Note: the PDK is modified. The flow below ran on IHP SG13G2 with a modified .lib file, in which the cells' delays, pin capacitances and power were randomly rescaled. The results are therefore not those of the original IHP SG13G2. The other PDK files (.lef, .gds, wire RC) are unchanged.

### config.mk
export PLATFORM = ihp-sg13g2
export DESIGN_NAME = stack_port_ctrl_flat
export DESIGN_NICKNAME = d
export VERILOG_FILES = /design/src/rtl/stack_port_ctrl_if.sv /design/src/rtl/stack_port_ctrl.sv /design/src/flat_wrapper.sv
export SDC_FILE = /design/constraint.sdc
export NUM_CORES = 1
export LEC_CHECK = 0
export BUFFER_PORTS_ARGS = -buffer_cell sg13g2_buf_2
export CAP_MARGIN = 20
export CORE_MARGIN = 20
export CORE_UTILIZATION = 34
export CTS_BUF_LIST = sg13g2_buf_16
export CTS_CLUSTER_SIZE = 5
export DETAILED_ROUTE_END_ITERATION = 6
export GPL_TIMING_DRIVEN = 1
export LIB_FILES = /design/modified/sg13g2_stdcell_typ_1p20V_25C.lib
export PLACE_DENSITY = 0.57
export SYNTH_ARGS = -nofsm -noshare
export SYNTH_HDL_FRONTEND = slang
export SYNTH_SLANG_ARGS = --single-unit
### constraint.sdc
create_clock -name clk -period 1.5 [get_ports clk]
set_input_delay 0.075 -clock clk [delete_from_list [all_inputs] [get_ports clk]]
set_output_delay 0.075 -clock clk [all_outputs]
set_load 0.03 [all_outputs]
### src/rtl/stack_port_ctrl_if.sv
// Request/response channel between a stack client (master) and stack_port_ctrl (slave).
// One request is in flight at a time; done pulses for one cycle with pop_data/err valid.
interface stack_port_ctrl_if;
    logic        op_valid;
    logic        op_pop;
    logic [15:0] push_data;
    logic        op_ready;
    logic        done;
    logic [15:0] pop_data;
    logic        err;

    modport master (
        output op_valid,
        output op_pop,
        output push_data,
        input  op_ready,
        input  done,
        input  pop_data,
        input  err
    );

    modport slave (
        input  op_valid,
        input  op_pop,
        input  push_data,
        output op_ready,
        output done,
        output pop_data,
        output err
    );
endinterface

### src/rtl/stack_port_ctrl.sv
// Push/pop sequencer: reads SP from register-file address 1, moves one word to or from memory,
// writes SP back. Optional bounds checking is enabled by defining STACK_BOUNDS_CHECK_EN.
module stack_port_ctrl #(
    parameter logic [15:0] SP_STEP     = 16'd2,
    parameter logic [15:0] STACK_TOP   = 16'h7FCD,
    parameter logic [15:0] STACK_LIMIT = 16'h4000
) (
    input  logic             clk,
    input  logic             reset,
    stack_port_ctrl_if.slave op,
    output logic [1:0]       rf_address,
    output logic [15:0]      rf_w_data,
    output logic             rf_regWrite,
    input  logic [15:0]      rf_r_data,
    output logic [15:0]      mem_addr,
    output logic [15:0]      mem_w_data,
    output logic             mem_write,
    input  logic [15:0]      mem_r_data
);

    localparam logic [1:0] RF_SP  = 2'd1;
    localparam logic [1:0] RF_NOP = 2'd3;

    typedef enum logic [2:0] {
        IDLE,
        SP_REQ,
        SP_CAP,
        MEM_WR,
        MEM_RD,
        MEM_CAP,
        SP_WR,
        DONE
    } state_e;

    state_e      state_q, state_d;
    logic        is_pop_q, is_pop_d;
    logic [15:0] data_q, data_d;
    logic [15:0] sp_q, sp_d;
    logic [15:0] pop_data_q, pop_data_d;
    logic [15:0] sp_dec, sp_inc;
    logic        bound_fail;
    logic        op_ready_c, done_c;

    // Wrap-around at 16 bits is intended; the stack pointer is a plain modulo-2^16 address.
    assign sp_dec = sp_q - SP_STEP;
    assign sp_inc = sp_q + SP_STEP;

`ifdef STACK_BOUNDS_CHECK_EN
    logic [15:0] cap_dec, cap_inc;
    logic        err_q, err_d;

    // Checked against the SP value arriving this cycle, before it lands in sp_q.
    assign cap_dec    = rf_r_data - SP_STEP;
    assign cap_inc    = rf_r_data + SP_STEP;
    assign bound_fail = is_pop_q ? (cap_inc > STACK_TOP) : (cap_dec < STACK_LIMIT);

    always_comb begin
        err_d = err_q;
        if (state_q == IDLE && op.op_valid) begin
            err_d = 1'b0;
        end else if (state_q == SP_CAP) begin
            err_d = bound_fail;
        end
    end

    always_ff @(posedge clk) begin
        if (!reset) begin
            err_q <= 1'b0;
        end else begin
            err_q <= err_d;
        end
    end

    assign op.err = err_q;
`else
    assign bound_fail = 1'b0;
    assign op.err     = 1'b0;
`endif

    always_comb begin
        // NOTE: every signal gets a default before the case so no path can infer a latch.
        state_d     = state_q;
        is_pop_d    = is_pop_q;
        data_d      = data_q;
        sp_d        = sp_q;
        pop_data_d  = pop_data_q;
        op_ready_c  = 1'b0;
        done_c      = 1'b0;
        rf_address  = RF_NOP;
        rf_w_data   = 16'h0000;
        rf_regWrite = 1'b0;
        mem_addr    = 16'h0000;
        mem_w_data  = 16'h0000;
        mem_write   = 1'b0;

        case (state_q)
            IDLE: begin
                op_ready_c = 1'b1;
                if (op.op_valid) begin
                    is_pop_d = op.op_pop;
                    data_d   = op.push_data;
                    state_d  = SP_REQ;
                end
            end
            SP_REQ: begin
                rf_address = RF_SP;
                state_d    = SP_CAP;
            end
            SP_CAP: begin
                sp_d = rf_r_data;
                if (bound_fail) begin
                    state_d = DONE;
                end else if (is_pop_q) begin
                    state_d = MEM_RD;
                end else begin
                    state_d = MEM_WR;
                end
            end
            MEM_WR: begin
                mem_addr   = sp_dec;
                mem_w_data = data_q;
                mem_write  = 1'b1;
                state_d    = SP_WR;
            end
            MEM_RD: begin
                mem_addr = sp_q;
                state_d  = MEM_CAP;
            end
            MEM_CAP: begin
                pop_data_d = mem_r_data;
                state_d    = SP_WR;
            end
            SP_WR: begin
                rf_address  = RF_SP;
                rf_regWrite = 1'b1;
                rf_w_data   = is_pop_q ? sp_inc : sp_dec;
                state_d     = DONE;
            end
            DONE: begin
                done_c  = 1'b1;
                state_d = IDLE;
            end
            default: begin
                state_d = IDLE;
            end
        endcase
    end

    // NOTE: sequential state uses non-blocking assignments so every flop samples pre-edge values.
    always_ff @(posedge clk) begin
        if (!reset) begin
            state_q    <= IDLE;
            is_pop_q   <= 1'b0;
            data_q     <= 16'h0000;
            sp_q       <= 16'h0000;
            pop_data_q <= 16'h0000;
        end else begin
            state_q    <= state_d;
            is_pop_q   <= is_pop_d;
            data_q     <= data_d;
            sp_q       <= sp_d;
            pop_data_q <= pop_data_d;
        end
    end

    assign op.op_ready = op_ready_c;
    assign op.done     = done_c;
    assign op.pop_data = pop_data_q;

endmodule
### src/flat_wrapper.sv
// flat-port wrapper written by rule: the top's interface ports become plain ports
module stack_port_ctrl_flat 
#(
    parameter logic [15:0] SP_STEP     = 16'd2,
    parameter logic [15:0] STACK_TOP   = 16'h7FCD,
    parameter logic [15:0] STACK_LIMIT = 16'h4000
)
  (clk, reset, rf_address, rf_w_data, rf_regWrite, rf_r_data, mem_addr, mem_w_data, mem_write, mem_r_data, op_op_valid, op_op_pop, op_push_data, op_op_ready, op_done, op_pop_data, op_err);
  stack_port_ctrl_if op_i ();
  input  logic clk;
  input  logic reset;
  output logic [1:0] rf_address;
  output logic [15:0] rf_w_data;
  output logic rf_regWrite;
  input  logic [15:0] rf_r_data;
  output logic [15:0] mem_addr;
  output logic [15:0] mem_w_data;
  output logic mem_write;
  input  logic [15:0] mem_r_data;
  input wire logic [$bits(op_i.op_valid)-1:0] op_op_valid;
  input wire logic [$bits(op_i.op_pop)-1:0] op_op_pop;
  input wire logic [$bits(op_i.push_data)-1:0] op_push_data;
  output wire logic [$bits(op_i.op_ready)-1:0] op_op_ready;
  output wire logic [$bits(op_i.done)-1:0] op_done;
  output wire logic [$bits(op_i.pop_data)-1:0] op_pop_data;
  output wire logic [$bits(op_i.err)-1:0] op_err;
  assign op_i.op_valid = op_op_valid;
  assign op_i.op_pop = op_op_pop;
  assign op_i.push_data = op_push_data;
  assign op_op_ready = op_i.op_ready;
  assign op_done = op_i.done;
  assign op_pop_data = op_i.pop_data;
  assign op_err = op_i.err;
  stack_port_ctrl #(.SP_STEP(SP_STEP), .STACK_TOP(STACK_TOP), .STACK_LIMIT(STACK_LIMIT)) u_core (.clk(clk), .reset(reset), .op(op_i), .rf_address(rf_address), .rf_w_data(rf_w_data), .rf_regWrite(rf_regWrite), .rf_r_data(rf_r_data), .mem_addr(mem_addr), .mem_w_data(mem_w_data), .mem_write(mem_write), .mem_r_data(mem_r_data));
endmodule
### ihp-sg13g2_excerpts/config.mk
# Some lines of ihp-sg13g2/config.mk
# The design's config.mk overrides what is set with ?=.
export DONT_USE_CELLS += \
sg13g2_lgcp_1 \
sg13g2_sighold \
sg13g2_slgcp_1 \
sg13g2_dfrbp_2
export IO_PLACER_V ?= Metal2
export IO_PLACER_H ?= Metal3
export MIN_ROUTING_LAYER    ?= Metal2
export MAX_ROUTING_LAYER    ?= Metal5
### ihp-sg13g2_excerpts/tech.lef
# Some lines of ihp-sg13g2/lef/sg13g2_tech.lef
LAYER Metal2
  TYPE ROUTING ;
  DIRECTION VERTICAL ;
  PITCH 0.48 ;
  WIDTH 0.20 ;
END Metal2
LAYER Metal3
  TYPE ROUTING ;
  DIRECTION HORIZONTAL ;
  PITCH 0.42 ;
  WIDTH 0.20 ;
END Metal3
LAYER Metal4
  TYPE ROUTING ;
  DIRECTION VERTICAL ;
  PITCH 0.48 ;
  WIDTH 0.20 ;
END Metal4
LAYER Metal5
  TYPE ROUTING ;
  DIRECTION HORIZONTAL ;
  PITCH 0.42 ;
  WIDTH 0.20 ;
END Metal5
# Some lines of ihp-sg13g2/lef/sg13g2_stdcell.lef
SITE CoreSite
  CLASS CORE ;
  SIZE 0.48 BY 3.78 ;
END CoreSite
### ihp-sg13g2_excerpts/setRC.tcl
# Some lines of ihp-sg13g2/setRC.tcl
# kohm/um and pF/um, for estimates until the routed wires are extracted.
set_layer_rc -layer Metal2 -resistance 2.53519E-03 -capacitance 1.69121E-04
set_layer_rc -layer Metal3 -resistance 1.54329E-03 -capacitance 1.82832E-04
set_layer_rc -layer Metal4 -resistance 6.31424E-04 -capacitance 1.66454E-04
set_layer_rc -layer Metal5 -resistance 6.84051E-04 -capacitance 8.57431E-05
set_wire_rc -signal -resistance 2.07259E-03 -capacitance 1.73072E-04
set_wire_rc -clock -resistance 2.48603E-03 -capacitance 1.44812E-04
### ihp-sg13g2_excerpts/modified/cells.lib
/* Modified .lib (not the original IHP SG13G2 values) */
/* An excerpt, not the whole library; the values are the modified ones that the flow read. It holds,
   for a selection of cell families, the type with the most instances after synthesis (run 1). Some
   cells of the worst setup path after layout (run 1) are included. Delay tables are given for some
   arcs of that path, cut to the rows and columns near its slews and loads. Where several tables fit
   an arc's edges, the slowest sets its delay; tables that set no delay on this path are left out.
   The other tables are samples, cut to their first index points. Other cells, attributes and tables
   are omitted. */
/* /design/modified/sg13g2_stdcell_typ_1p20V_25C.lib (modified) */
library (sg13g2_stdcell_typ_1p20V_25C) {
  delay_model : table_lookup;
  capacitive_load_unit (1,pf);
  leakage_power_unit : "1pW";
  time_unit : "1ns";
  voltage_unit : "1V";
  nom_voltage : 1.2;
  power_lut_template (POWER_7x7ds1) {
    variable_1 : input_transition_time;
    variable_2 : total_output_net_capacitance;
  }
  lu_table_template (TIMING_DELAY_7x7ds1) {
    variable_1 : input_net_transition;
    variable_2 : total_output_net_capacitance;
  }
  power_lut_template (passive_POWER_7x1ds1) {
    variable_1 : input_transition_time;
  }
  cell (sg13g2_a21o_1) {
    area : 12.7008;
    pin (X) {
      direction : "output";
      function : "((A1*A2)+B1)";
      timing () {
        related_pin : "A1";
        timing_sense : positive_unate;
        timing_type : combinational;
        when : "!B1";
        cell_rise (TIMING_DELAY_7x7ds1) {
          index_1 ("0.0186, 0.0966");
          index_2 ("0.001, 0.0234, 0.039");
          values ( \
            "0.110653, 0.2075, 0.267798", \
            "0.159801, 0.256819, 0.317088" \
          );
        }
      }
    }
    pin (A1) {
      direction : "input";
      capacitance : 0.00214689;
    }
    pin (A2) {
      direction : "input";
      capacitance : 0.0022178;
    }
    pin (B1) {
      direction : "input";
      capacitance : 0.00207899;
    }
  }
  cell (sg13g2_a21oi_1) {
    area : 9.072;
    cell_leakage_power : 66.3967;
    pin (Y) {
      direction : "output";
      function : "!((A1*A2)+B1)";
      internal_power () {
        related_pin : "B1";
        rise_power (POWER_7x7ds1) {
          index_1 ("0.0186, 0.0966");
          index_2 ("0.001, 0.0234, 0.039");
          values ( \
            "0.00220478, 0.00264468, 0.0026041", \
            "0.00214634, 0.00240001, 0.00244723" \
          );
        }
      }
    }
    pin (A1) {
      direction : "input";
      capacitance : 0.002381;
    }
    pin (A2) {
      direction : "input";
      capacitance : 0.0024091;
    }
    pin (B1) {
      direction : "input";
      capacitance : 0.00227385;
    }
  }
  cell (sg13g2_and2_1) {
    area : 9.072;
    cell_leakage_power : 133.482;
    pin (X) {
      direction : "output";
      function : "(A*B)";
      timing () {
        related_pin : "A";
        timing_sense : positive_unate;
        timing_type : combinational;
        cell_rise (TIMING_DELAY_7x7ds1) {
          index_1 ("0.0186, 0.0966, 0.174");
          index_2 ("0.001, 0.0234");
          values ( \
            "0.053038, 0.108066", \
            "0.0787898, 0.134596", \
            "0.0956888, 0.152156" \
          );
        }
      }
    }
    pin (A) {
      direction : "input";
      capacitance : 0.00300022;
    }
    pin (B) {
      direction : "input";
      capacitance : 0.00299262;
    }
  }
  cell (sg13g2_buf_1) {
    area : 7.2576;
    cell_leakage_power : 88.2536;
    pin (X) {
      direction : "output";
      function : "A";
    }
    pin (A) {
      direction : "input";
      capacitance : 0.00187861;
    }
  }
  cell (sg13g2_buf_2) {
    area : 9.072;
    pin (X) {
      direction : "output";
      function : "A";
      timing () {
        related_pin : "A";
        timing_sense : positive_unate;
        timing_type : combinational;
        cell_rise (TIMING_DELAY_7x7ds1) {
          index_1 ("0.0186, 0.0966, 0.174, 0.3294");
          index_2 ("0.001, 0.0468");
          values ( \
            "0.0678426, 0.152704", \
            "0.113145, 0.199315", \
            "0.142457, 0.230419", \
            "0.184878, 0.277958" \
          );
        }
      }
    }
    pin (A) {
      direction : "input";
      capacitance : 0.00217399;
    }
  }
  cell (sg13g2_dfrbpq_1) {
    area : 48.9888;
    cell_leakage_power : 321.625;
    pin (Q) {
      direction : "output";
      function : "IQ";
    }
    pin (CLK) {
      direction : "input";
      capacitance : 0.00238192;
      internal_power () {
        rise_power (passive_POWER_7x1ds1) {
          index_1 ("0.0186, 0.0966, 0.174");
          values ( \
            "0.0107154, 0.0103407, 0.0103663" \
          );
        }
      }
    }
    pin (D) {
      direction : "input";
      capacitance : 0.00122087;
    }
    pin (RESET_B) {
      direction : "input";
      capacitance : 0.00437453;
    }
    ff (IQ,IQN) {
      clear : "RESET_B'";
      clocked_on : "CLK";
      next_state : "D";
    }
  }
  cell (sg13g2_dfrbpq_2) {
    area : 50.8032;
    pin (Q) {
      direction : "output";
      function : "IQ";
      timing () {
        related_pin : "CLK";
        timing_sense : non_unate;
        timing_type : rising_edge;
        cell_fall (TIMING_DELAY_7x7ds1) {
          index_1 ("0.0186, 0.0966");
          index_2 ("0.001, 0.0468");
          values ( \
            "0.230178, 0.316253", \
            "0.282035, 0.36801" \
          );
        }
      }
    }
    pin (CLK) {
      direction : "input";
      capacitance : 0.00238999;
    }
    pin (D) {
      direction : "input";
      capacitance : 0.00122402;
    }
    pin (RESET_B) {
      direction : "input";
      capacitance : 0.00441242;
    }
    ff (IQ,IQN) {
      clear : "RESET_B'";
      clocked_on : "CLK";
      next_state : "D";
    }
  }
  cell (sg13g2_inv_1) {
    area : 5.4432;
    cell_leakage_power : 46.6224;
    pin (Y) {
      direction : "output";
      function : "!(A)";
      timing () {
        related_pin : "A";
        timing_sense : negative_unate;
        timing_type : combinational;
        cell_rise (TIMING_DELAY_7x7ds1) {
          index_1 ("0.0186, 0.0966, 0.174");
          index_2 ("0.001, 0.0234, 0.039");
          values ( \
            "0.0195365, 0.0806521, 0.12173", \
            "0.0378417, 0.12101, 0.163725", \
            "0.0469863, 0.152978, 0.200675" \
          );
        }
      }
    }
    pin (A) {
      direction : "input";
      capacitance : 0.00312552;
    }
  }
  cell (sg13g2_mux2_1) {
    area : 18.144;
    cell_leakage_power : 182.291;
    pin (X) {
      direction : "output";
      function : "(!S*A0)+(S*A1)";
      timing () {
        related_pin : "S";
        timing_sense : negative_unate;
        timing_type : combinational;
        when : "(A0 * !A1)";
        cell_fall (TIMING_DELAY_7x7ds1) {
          index_1 ("0.0186, 0.0966");
          index_2 ("0.001, 0.0234");
          values ( \
            "0.106727, 0.157607", \
            "0.132434, 0.183258" \
          );
        }
      }
      internal_power () {
        related_pin : "S";
        rise_power (POWER_7x7ds1) {
          index_1 ("0.0186, 0.0966, 0.174");
          index_2 ("0.001, 0.0234, 0.039");
          values ( \
            "0.0108921, 0.0113488, 0.0113818", \
            "0.0107825, 0.0112161, 0.0112862", \
            "0.0107451, 0.0110937, 0.0111676" \
          );
        }
      }
    }
    pin (A0) {
      direction : "input";
      capacitance : 0.00286397;
    }
    pin (A1) {
      direction : "input";
      capacitance : 0.00297115;
    }
    pin (S) {
      direction : "input";
      capacitance : 0.00520182;
    }
  }
  cell (sg13g2_nand3_1) {
    area : 9.072;
    cell_leakage_power : 88.9285;
    pin (Y) {
      direction : "output";
      function : "!(A*B*C)";
      timing () {
        related_pin : "A";
        timing_sense : negative_unate;
        timing_type : combinational;
        cell_rise (TIMING_DELAY_7x7ds1) {
          index_1 ("0.0186, 0.0966");
          index_2 ("0.001, 0.0234, 0.039");
          values ( \
            "0.0343289, 0.119779, 0.177719", \
            "0.0660542, 0.177373, 0.237176" \
          );
        }
      }
    }
    pin (A) {
      direction : "input";
      capacitance : 0.00325414;
    }
    pin (B) {
      direction : "input";
      capacitance : 0.00340072;
    }
    pin (C) {
      direction : "input";
      capacitance : 0.00336646;
    }
  }
  cell (sg13g2_nor2_1) {
    area : 7.2576;
    cell_leakage_power : 74.6312;
    pin (Y) {
      direction : "output";
      function : "!(A+B)";
    }
    pin (A) {
      direction : "input";
      capacitance : 0.00343597;
    }
    pin (B) {
      direction : "input";
      capacitance : 0.00329854;
    }
  }
  cell (sg13g2_nor4_2) {
    area : 21.7728;
    pin (Y) {
      direction : "output";
      function : "!(A+B+C+D)";
      timing () {
        related_pin : "C";
        timing_sense : negative_unate;
        timing_type : combinational;
        cell_rise (TIMING_DELAY_7x7ds1) {
          index_1 ("0.0186, 0.0966, 0.174, 0.3294");
          index_2 ("0.001, 0.0468");
          values ( \
            "0.0823406, 0.329855", \
            "0.103649, 0.353366", \
            "0.117972, 0.375225", \
            "0.138516, 0.419518" \
          );
        }
      }
    }
    pin (A) {
      direction : "input";
      capacitance : 0.00650753;
    }
    pin (B) {
      direction : "input";
      capacitance : 0.00646039;
    }
    pin (C) {
      direction : "input";
      capacitance : 0.00640943;
    }
    pin (D) {
      direction : "input";
      capacitance : 0.00625339;
    }
  }
  cell (sg13g2_o21ai_1) {
    area : 9.072;
    cell_leakage_power : 79.7832;
    pin (Y) {
      direction : "output";
      function : "!((A1+A2)*B1)";
      timing () {
        related_pin : "A1";
        timing_sense : negative_unate;
        timing_type : combinational;
        cell_rise (TIMING_DELAY_7x7ds1) {
          index_1 ("0.0186, 0.0966");
          index_2 ("0.001, 0.0234, 0.039");
          values ( \
            "0.0895676, 0.29966, 0.443519", \
            "0.127767, 0.343083, 0.48732" \
          );
        }
      }
    }
    pin (A1) {
      direction : "input";
      capacitance : 0.00323669;
    }
    pin (A2) {
      direction : "input";
      capacitance : 0.00320698;
    }
    pin (B1) {
      direction : "input";
      capacitance : 0.00308124;
    }
  }
  cell (sg13g2_or3_1) {
    area : 12.7008;
    cell_leakage_power : 119.485;
    pin (X) {
      direction : "output";
      function : "(A+B+C)";
    }
    pin (A) {
      direction : "input";
      capacitance : 0.00212727;
    }
    pin (B) {
      direction : "input";
      capacitance : 0.00207266;
    }
    pin (C) {
      direction : "input";
      capacitance : 0.00197053;
    }
  }
  cell (sg13g2_or4_1) {
    area : 14.5152;
    pin (X) {
      direction : "output";
      function : "(A+B+C+D)";
      timing () {
        related_pin : "A";
        timing_sense : positive_unate;
        timing_type : combinational;
        cell_fall (TIMING_DELAY_7x7ds1) {
          index_1 ("0.0186, 0.0966, 0.174");
          index_2 ("0.0234, 0.039");
          values ( \
            "0.210435, 0.242053", \
            "0.230581, 0.262753", \
            "0.245608, 0.277509" \
          );
        }
      }
    }
    pin (A) {
      direction : "input";
      capacitance : 0.00212204;
    }
    pin (B) {
      direction : "input";
      capacitance : 0.00204766;
    }
    pin (C) {
      direction : "input";
      capacitance : 0.0020208;
    }
    pin (D) {
      direction : "input";
      capacitance : 0.00195348;
    }
  }
  cell (sg13g2_tiehi) {
    area : 7.2576;
    cell_leakage_power : 34.8397;
    pin (L_HI) {
      direction : "output";
      function : "1";
    }
  }
  cell (sg13g2_xnor2_1) {
    area : 14.5152;
    cell_leakage_power : 225.93;
    pin (Y) {
      direction : "output";
      function : "!(A^B)";
      timing () {
        related_pin : "A";
        timing_sense : non_unate;
        timing_type : combinational;
        cell_rise (TIMING_DELAY_7x7ds1) {
          index_1 ("0.0186, 0.0966");
          index_2 ("0.001, 0.0234, 0.039");
          values ( \
            "0.069083, 0.236747, 0.350961", \
            "0.104061, 0.2776, 0.392276" \
          );
        }
      }
    }
    pin (A) {
      direction : "input";
      capacitance : 0.00567801;
    }
    pin (B) {
      direction : "input";
      capacitance : 0.00513919;
    }
  }
}
(results with the modified .lib)
Word level (Yosys, flattened, before mapping):

Index checks and enable logic that the tools add are counted.

* equal/unequal tests: 8
* add/sub/neg operators: 2
* mux-type cells: 12
* reductions and logical operators: 4

Operators with widths (number)
* $mux 16: 3
* $pmux 16 s2: 1
* $pmux 3 s7: 1
* $add 16x2->16 const B: 1
* $sub 16x2->16 const B: 1
* $eq 3x3->1 const B: 4
* $eq 3x2->1 const B: 2
* $mux 3: 2
* $mux 1: 4
* $reduce_or 2->1: 2
* $eq 3x1->1 const B: 1
* $logic_not 3->1: 1
* $mux 2: 1
* $ne 2x2->1 const B: 1
* $reduce_and 2->1: 1

* word-level logic and storage cells: 31
* output and inout bits: 71
* bits in registers: 52

Depth between registers and ports, before layout:

Gate-level depths: netlist (run 1).

* depth after elaboration: 3
* mapped depth: 7
* gate-level depth less buffers: 5

Least setup slack after synthesis (run 1):

OpenSTA, ideal clock, no wires.

* path type: flip-flop to output port
* start: register u_core.sp_q[2]
* end: output port rf_w_data[6]
* required time: 1.425 ns
* path slack: 0.138 ns
* stages on the path, launching flop included: 6
* buffers on the path: 1
* arrival: 1.287 ns
* cell sequence: dfrbpq_1 buf_8 nor4_1 nand3b_1 a21o_1 a21oi_1

* cells in the longest elaborated chain, start to end: 3
* elaborated cells between the ends (all ways): 4

RTL lines
* from (decl): line stack_port_ctrl.sv:38 `logic [15:0] sp_q, sp_d;`
* from (signal assigned): line stack_port_ctrl.sv:161 `sp_q <= sp_d;`
* $sub 16x2->16 / $add 16x2->16 (equally long branches): line stack_port_ctrl.sv:45, stack_port_ctrl.sv:46
* $mux 16 *: line stack_port_ctrl.sv:136 `rf_w_data = is_pop_q ? sp_inc : sp_dec;`
* $mux 16 *: line stack_port_ctrl.sv:96 `case (state_q)`
* to (decl): line flat_wrapper.sv:13 `output logic [15:0] rf_w_data;`

Mark *: on every way between the ends. The rest lies on a longest branch, timed or not.

Final worst setup path (run 1):

* start: register u_core.sp_q[4]
* end: output port rf_w_data[12]

The elaborated chain is that of the path after synthesis.

The excerpt's cells in the synthesized netlist (run 1):

Instances and area
* dfrbpq_1: number 52, area 2547.4 µm²
* a21oi_1: number 47, area 426.4 µm²
* and2_1: number 40, area 362.9 µm²
* nand3_1: number 37, area 335.7 µm²
* nor2_1: number 31, area 225.0 µm²
* mux2_1: number 23, area 417.3 µm²
* o21ai_1: number 22, area 199.6 µm²
* buf_1: number 18, area 130.6 µm²
* buf_2: number 13, area 117.9 µm²
* inv_1: number 13, area 70.8 µm²
* a21o_1: number 9, area 114.3 µm²
* or3_1: number 5, area 63.5 µm²
* xnor2_1: number 4, area 58.1 µm²
* nor4_2: number 2, area 43.5 µm²
* or4_1: number 2, area 29.0 µm²
* tiehi: number 1, area 7.3 µm²
* types not in the excerpt (19): number 97, area 995.8 µm²
* all cells: number 416, area 6145.1 µm²

Cell delays on the worst setup path of the routed design (run 1):

With extracted wires. A load is pins plus wire; the timer also models wire resistance, so a delay can differ from the table's value at that load.

* path type: flip-flop to output port
* launch clock arrival: 0.1955 ns

Arcs
* dfrbpq_2: arc CLK -> Q, edge in and out rise -> fall, input wire delay 0.0000 ns, input slew 0.0290 ns, load capacitance 0.0160 pF, arc delay 0.2651 ns, arrival at the output 0.4606 ns
* or4_1: arc A -> X, edge in and out fall -> fall, input wire delay 0.0003 ns, input slew 0.0516 ns, load capacitance 0.0371 pF, arc delay 0.2466 ns, arrival at the output 0.7075 ns
* nor4_2: arc C -> Y, edge in and out fall -> rise, input wire delay 0.0004 ns, input slew 0.1110 ns, load capacitance 0.0118 pF, arc delay 0.1656 ns, arrival at the output 0.8735 ns
* buf_2: arc A -> X, edge in and out rise -> rise, input wire delay 0.0001 ns, input slew 0.1449 ns, load capacitance 0.0194 pF, arc delay 0.1663 ns, arrival at the output 1.0398 ns
* a21o_1: arc A1 -> X, edge in and out rise -> rise, input wire delay 0.0004 ns, input slew 0.0643 ns, load capacitance 0.0062 pF, arc delay 0.1617 ns, arrival at the output 1.2020 ns
* mux2_1: arc S -> X, edge in and out rise -> fall, input wire delay 0.0000 ns, input slew 0.0551 ns, load capacitance 0.0089 pF, arc delay 0.1367 ns, arrival at the output 1.3387 ns
* buf_4: arc A -> X, edge in and out fall -> fall, input wire delay 0.0002 ns, input slew 0.0391 ns, load capacitance 0.0341 pF, arc delay 0.1149 ns, arrival at the output 1.4538 ns

* arrival: 1.4545 ns
* required time: 1.4250 ns
* path slack: -0.0295 ns

(results with the modified .lib)
==> impl_metrics.env, run 1 <==
export IMPL_yosysSeqAreaShare=0.415
export IMPL_dpl_hpwl_um=12900
export IMPL_required_ns=1.42
export IMPL_hold_slack_ns=0.118
export IMPL_gr_usage_metal2=0.176
export IMPL_avgSynthCellArea_um2=14.8
export IMPL_violations="negative setup slack"
export IMPL_fin_crit_ns=1.53
export IMPL_clk_path_buf_depth=2
export IMPL_placement_io_buffers=120
export IMPL_worstSetupPathType="flop to output pin"
export IMPL_taps=0
export IMPL_final_setup_viol_count=4
export IMPL_drv_fanout=0
export IMPL_fin_ws_ns=-0.0295
export IMPL_drcViolationCount=0
export IMPL_die_area_um2=30400
export IMPL_path_buf_inv=2
export IMPL_max_cap_viol_count=0
export IMPL_cp_start_kind="flop"
export IMPL_yosys_area_top_type_share=0.415
export IMPL_grt_start_max_net_pins=9
export IMPL_hold_path_class="input port to flop"
export IMPL_max_freq_ghz=0.654
export IMPL_antenna_found_initial=0
export IMPL_p_leak_nw=367
export IMPL_die_y_um=174
export IMPL_core_um2=17200
export IMPL_layout_common_cells="buf_2 (127), buf_1 (65), tiehi (53), a21oi_1 (42), dfrbpq_1 (42)"
export IMPL_clock_latency_ns=0.20
export IMPL_chipWidth_um=174
export IMPL_synth_area_leaders="dfrbpq_1 (41%), a21oi_1 (6.9%), mux2_1 (6.8%)"
export IMPL_cp_end_kind="output pin"
export IMPL_via_per_inst=5.34
export IMPL_diodes=0
export IMPL_crit_chain="or4_1 -> nor4_2 -> buf_2 -> a21o_1 -> mux2_1 -> buf_4"
export IMPL_slew_viol_final=0
export IMPL_synthToLayoutAreaGrowth_pct=42.5
export IMPL_dpl_cell_area_um2=7710
export IMPL_slowest_stage="dfrbpq_2"
export IMPL_drive_gt1_frac=0.308
export IMPL_overflow=0
export IMPL_yosysWarnings=1
export IMPL_cpPeakStageDelay_ns=0.27
export IMPL_cts_buffers=9
export IMPL_clkSinkCount=52
export IMPL_synthFlopType="dfrbpq_1"
export IMPL_grtUsagemetal4=0.00103
export IMPL_ys_ff_latch=52
export IMPL_worstMarginPinSlew_ns=0.261
export IMPL_crit_arrival_ns=1.45
export IMPL_first_iter_violations=221
export IMPL_rsz0062_at_grt="true"
export IMPL_gp_congestion=0.536
export IMPL_grt_pass1_vias=3579
export IMPL_post_route_cell_area_um2=8760
export IMPL_nets=706
export IMPL_globalRoute_busiestLayer="Metal2"
export IMPL_synthCells=416
export IMPL_p_per_area_nw_per_um2=434
export IMPL_rows=34
export IMPL_path_delay_family="simple AND/OR/NAND/NOR gates"
export IMPL_skew_ns=0.00422
export IMPL_wl_um=16200
export IMPL_grt_usage=0.0697
export IMPL_status="complete, but fails checks"
export IMPL_initial_core_util=0.357
export IMPL_path_max_fanout=5
export IMPL_synth_area_um2=6150
export IMPL_finalCritPeriodShare=1.02
export IMPL_firstDrtPassIters=4
export IMPL_io_pins=123
export IMPL_htree_levels=3
export IMPL_clk_pin_slew_ns=0.03
export IMPL_peakVddDrop_uv=4980
export IMPL_grt_use_metal3=0.110
export IMPL_cts_root_buffer="buf_16"
export IMPL_cts_tree="built"
export IMPL_final_common_cell="buf_2"
export IMPL_synth_top_area_cell="dfrbpq_1"
export IMPL_detail_route_antenna_nets=0
export IMPL_yosysUniqueCellTypes=35
export IMPL_relSlewSlack=0.896
export IMPL_tns_ns=-0.0562
export IMPL_wl_per_cell_um=24.6
export IMPL_vias=3501
export IMPL_post_place_ws_ns=0.0314
export IMPL_grt_pass1_wl_um=24200
export IMPL_hold_violations=0
state kept, by name, summed over array words and instances (netlist names):
register	cells
u_core.is_pop_q	1
u_core.sp_q	16
u_core.state_q	3
u_core.op.pop_data	16
u_core.data_q	16
where the power goes:
| group | switching [mW] | internal (mW) |
|---|---|---|
| clock | 0.380 | 0.760 |
| sequential | 0.0370 | 1.91 |
| combinational | 0.376 | 0.336 |
worst register-to-register path, stage by stage (launching register included):
cell and delay [ns]:
dfrbpq_2 0.27, buf_2 0.15, nor3_2 0.21, nand2_2 0.14, buf_1 0.23, nand2_2 0.10
a21oi_1 0.09
worst paths after layout:
check	depth (start not counted)	startpoint	slack (ns)	end
worst max-delay path	6	u_core.sp_q[4]$_SDFFE_PN0P_	-0.03	rf_w_data[12]
worst min-delay path	3	op_push_data[13]	0.12	u_core.data_q[13]$_SDFFE_PN0P_
worst max register to register	6	u_core.state_q[1]$_SDFFE_PN0P_	0.15	u_core.data_q[2]$_SDFFE_PN0P_
worst min register to register	2	u_core.op.pop_data[15]$_SDFFE_PN0P_	0.42	u_core.op.pop_data[15]$_SDFFE_PN0P_
synth_stat cells (4+ instances only):
master / count
or3_1: 5
buf_2: 13
dfrbpq_1: 52
nor2_1: 31
a21oi_1: 47
o21ai_1: 22
nand4_1: 4
buf_4: 7
and2_1: 40
nor3_1: 10
nand2_2: 13
nand3_1: 37
a22oi_1: 7
buf_1: 18
a21o_1: 9
mux2_1: 23
xnor2_1: 4
nand2_1: 33
inv_1: 13
timing repair:
action | in CTS | in global routing
setup endpoints to repair | 44 | 42
pin swaps | 10 | 21
hold buffers | 0 | 0
gates resized for setup | 33 | 50
setup buffers | 10 | 18
cloned | 0 | 0
metrics by stage:
step,power [mW],util,cells
final,3.80,0.509,656
after detailed placement,2.59,0.448,616
after global placement,2.58,0.448,616
after global routing,3.96,0.509,656
after floorplan,2.42,-,468
after CTS,3.77,0.484,639
cells by family after synthesis:
| family | after synthesis | synth area share |
|---|---|---|
| simple gates | 193 | 0.286 |
| xor+xnor | 5 | 0.0118 |
| flops | 52 | 0.415 |
| other cells | 2 | 0.00236 |
| compound gates | 87 | 0.138 |
| buf+inv | 54 | 0.0800 |
| mux | 23 | 0.0679 |
area by class of cell:
| cell class | instances | area [µm²] |
|---|---|---|
| fill | 1057 | 8450 |
| clock buffer | 9 | 408 |
| timing repair buffer | 216 | 2140 |
| tie | 54 | 392 |
| inverter | 13 | 70.8 |
| multi-input combinational | 308 | 3170 |
| clock inverter | 4 | 21.8 |
| sequential | 52 | 2570 |
routing by layer:
metal	wire length (µm)	part of all wire
Metal2	8750	0.54
Metal3	6940	0.43
Metal4	464	0.029
Metal5	5	0.00031
No activity file was read; power rests on OpenSTA's default activity.
==> run 2, diff against run 1 <==
- CORE_ASPECT_RATIO: not set -> 1.5
- CORE_UTILIZATION: 34 -> 53
- PLACE_DENSITY: 0.57 -> 0.83
- clock period: 1.5 -> 1.55 ns (I/O delays scaled with it)
(results with the modified .lib)
==> run 2 against run 1 <==
Compared with the run above:
- the flow still finishes with violations (negative setup slack)
- clock power decreased by 4%
- clock-buffer cell count unchanged
- sequential cell count unchanged
- die area decreased by 28%
- non-clock buffer count decreased by 10
- power decreased by 4.2%
==> impl_metrics.env, run 2 (synthesized netlist as in run 1, its figures left out) <==
export IMPL_status="complete, but fails checks"
export IMPL_violations="negative setup slack"
export IMPL_nets=696
export IMPL_required_ns=1.47
export IMPL_cp_start_kind="flop"
export IMPL_initial_core_util=0.547
export IMPL_path_buf_inv=3
export IMPL_taps=0
export IMPL_grt_usage=0.0949
export IMPL_stdcell_count=646
export IMPL_core_um2=11200
export IMPL_power_mw=3.64
export IMPL_hold_slack_ns=0.123
export IMPL_max_cap_viol_count=0
export IMPL_first_iter_violations=243
export IMPL_rr_endpoint="u_core.data_q[13]$_SDFFE_PN0P_"
export IMPL_pwr_share_comb=0.182
export IMPL_wl_metal2_um=8980
export IMPL_drive_gt1_frac=0.305
export IMPL_worstMarginPinSlew_ns=0.285
export IMPL_path_delay_family="buffers and inverters"
export IMPL_placement_io_buffers=120
export IMPL_dpl_hpwl_um=12400
export IMPL_peakVddDrop_uv=16500
export IMPL_slew_viol_final=0
export IMPL_wl_um=15900
export IMPL_cts_tree="built"
export IMPL_post_place_ws_ns=0.0372
export IMPL_chipWidth_um=128
export IMPL_wl_metal3_um=5780
export IMPL_intPower_mw=2.88
export IMPL_path_max_fanout=4
export IMPL_detail_route_antenna_nets=0
export IMPL_holdPathEnd="u_core.data_q[3]$_SDFFE_PN0P_"
export IMPL_relSlewSlack=0.887
export IMPL_cts_root_buffer="buf_16"
export IMPL_antenna_found_initial=0
export IMPL_power_switching_mw=0.761
export IMPL_rows=34
export IMPL_tns_ns=-0.102
export IMPL_whs_path_depth=3
export IMPL_final_setup_viol_count=5
export IMPL_clk_path_buf_depth=2
export IMPL_overflow=0
export IMPL_gp_congestion=0.549
export IMPL_fin_crit_ns=1.59
export IMPL_placed_cells=602
export IMPL_rr_worst_depth=7
export IMPL_diodes=0
export IMPL_htree_levels=3
export IMPL_drcViolationCount=0
export IMPL_wl_per_cell_um=24.7
export IMPL_power_frac_seq=0.518
export IMPL_layout_common_cells="buf_2 (136), buf_1 (58), tiehi (53), a21oi_1 (44), dfrbpq_1 (44)"
export IMPL_skew_ns=0.00358
export IMPL_rsz0062_at_grt="true"
export IMPL_firstDrtPassIters=5
export IMPL_die_area_um2=22000
export IMPL_clock_latency_ns=0.19
export IMPL_clk_pin_slew_ns=0.03
export IMPL_grt_pass1_vias=3414
export IMPL_p_sw_frac=0.209
export IMPL_drv_fanout=0
export IMPL_hold_path_class="input port to flop"
export IMPL_p_per_area_nw_per_um2=429
export IMPL_p_leak_nw=160
export IMPL_r2r_slack_ns=0.15
export IMPL_pwr_share_clk=0.299
export IMPL_grt_pass1_wl_um=22900
export IMPL_via_per_inst=5.67
export IMPL_fin_ws_ns=-0.0425
export IMPL_cpPeakStageDelay_ns=0.25
export IMPL_crit_arrival_ns=1.51
export IMPL_final_common_cell="buf_2"
export IMPL_grt_start_max_net_pins=9
export IMPL_wl_metal4_um=1180
export IMPL_finalCritPeriodShare=1.03
export IMPL_cts_buffers=9
export IMPL_worstSetupPathType="flop to output pin"
export IMPL_io_pins=123
export IMPL_slowest_stage="dfrbpq_1"
export IMPL_die_y_um=172
export IMPL_cp_end_kind="output pin"
export IMPL_crit_chain="nand3b_1 -> buf_2 -> buf_1 -> o21ai_1 -> a21o_1 -> buf_8"
export IMPL_r2r_start="u_core.state_q[1]$_SDFFE_PN0P_"
export IMPL_max_freq_ghz=0.628
export IMPL_hold_violations=0
export IMPL_vias=3662
export IMPL_min_delay_start="op_push_data[3]"
export IMPL_clkSinkCount=52
export IMPL_synthToLayoutAreaGrowth_pct=38.1
[run 2: cell types whose count changed in the layout (fill, tap and decap cells not counted), sizes merged]
cell,delta
buf,-10
[run 2: layer usage]
layer / up-vias / share of wire / track usage
Metal5: - / 0 / 0
Metal4: 2 / 0.074 / 0
Metal3: 179 / 0.36 / 0.123
Metal2: 1616 / 0.56 / 0.275
Metal1: 1865 / - / -
[run 2: per-stage QoR]
step | util | cell area (µm²)
2_1_floorplan | - | 6520
3_3_place_gp | 0.677 | 7600
3_5_place_dp | 0.677 | 7600
4_1_cts | 0.733 | 8230
5_1_grt | 0.756 | 8490
6_report | 0.756 | 8490
[run 2: worst max-delay path by stage]
stage | to | start | slack [ns] | cells past startpoint
3_3_place_gp | rf_w_data[6] | u_core.sp_q[4]$_SDFFE_PN0P_ | 0.09 | 5
6_report | mem_addr[8] | u_core.state_q[2]$_SDFFE_PN0P_ | -0.04 | 6
2_1_floorplan | rf_w_data[6] | u_core.sp_q[2]$_SDFFE_PN0P_ | 0.19 | 5
4_1_cts | mem_addr[9] | u_core.state_q[2]$_SDFFE_PN0P_ | -0.03 | 7
5_1_grt | mem_addr[13] | u_core.state_q[2]$_SDFFE_PN0P_ | -0.12 | 8
3_5_place_dp | u_core.data_q[15]$_SDFFE_PN0P_ | u_core.state_q[1]$_SDFFE_PN0P_ | 0.04 | 7
[run 2: worst register-to-register path: cells and delay by family, from the launching register on]
kind	cells	stage delay, ns
compound gates	1	0.10
buf+inv	3	0.43
flops	1	0.26
simple gates	3	0.44
[run 2: timing repair]
action / CTS / global route
gates resized for setup: 15 / 41
pin swaps: 11 / 10
endpoints found under the setup margin: 41 / 58
setup buffers: 18 / 13
hold buffers: 0 / 0
[run 2: cell type report]
type                       count  area (µm²)
fill                         500        2740
inverter                      13        74.4
clock buffer                   9         408
clock inverter                 4        21.8
timing repair buffer         206        1870
tie                           54         392
sequential                    52        2560
multi-input combinational    308        3150
[run 2: power groups by stage]
stage	clock [mW]	sequential (mW)	combinational, mW
after floorplan	0	1.88	0.461
after global placement	0	1.90	0.578
after detailed placement	0	1.90	0.594
after CTS	1.10	1.89	0.618
after global routing	1.15	1.89	0.714
final	1.09	1.89	0.665
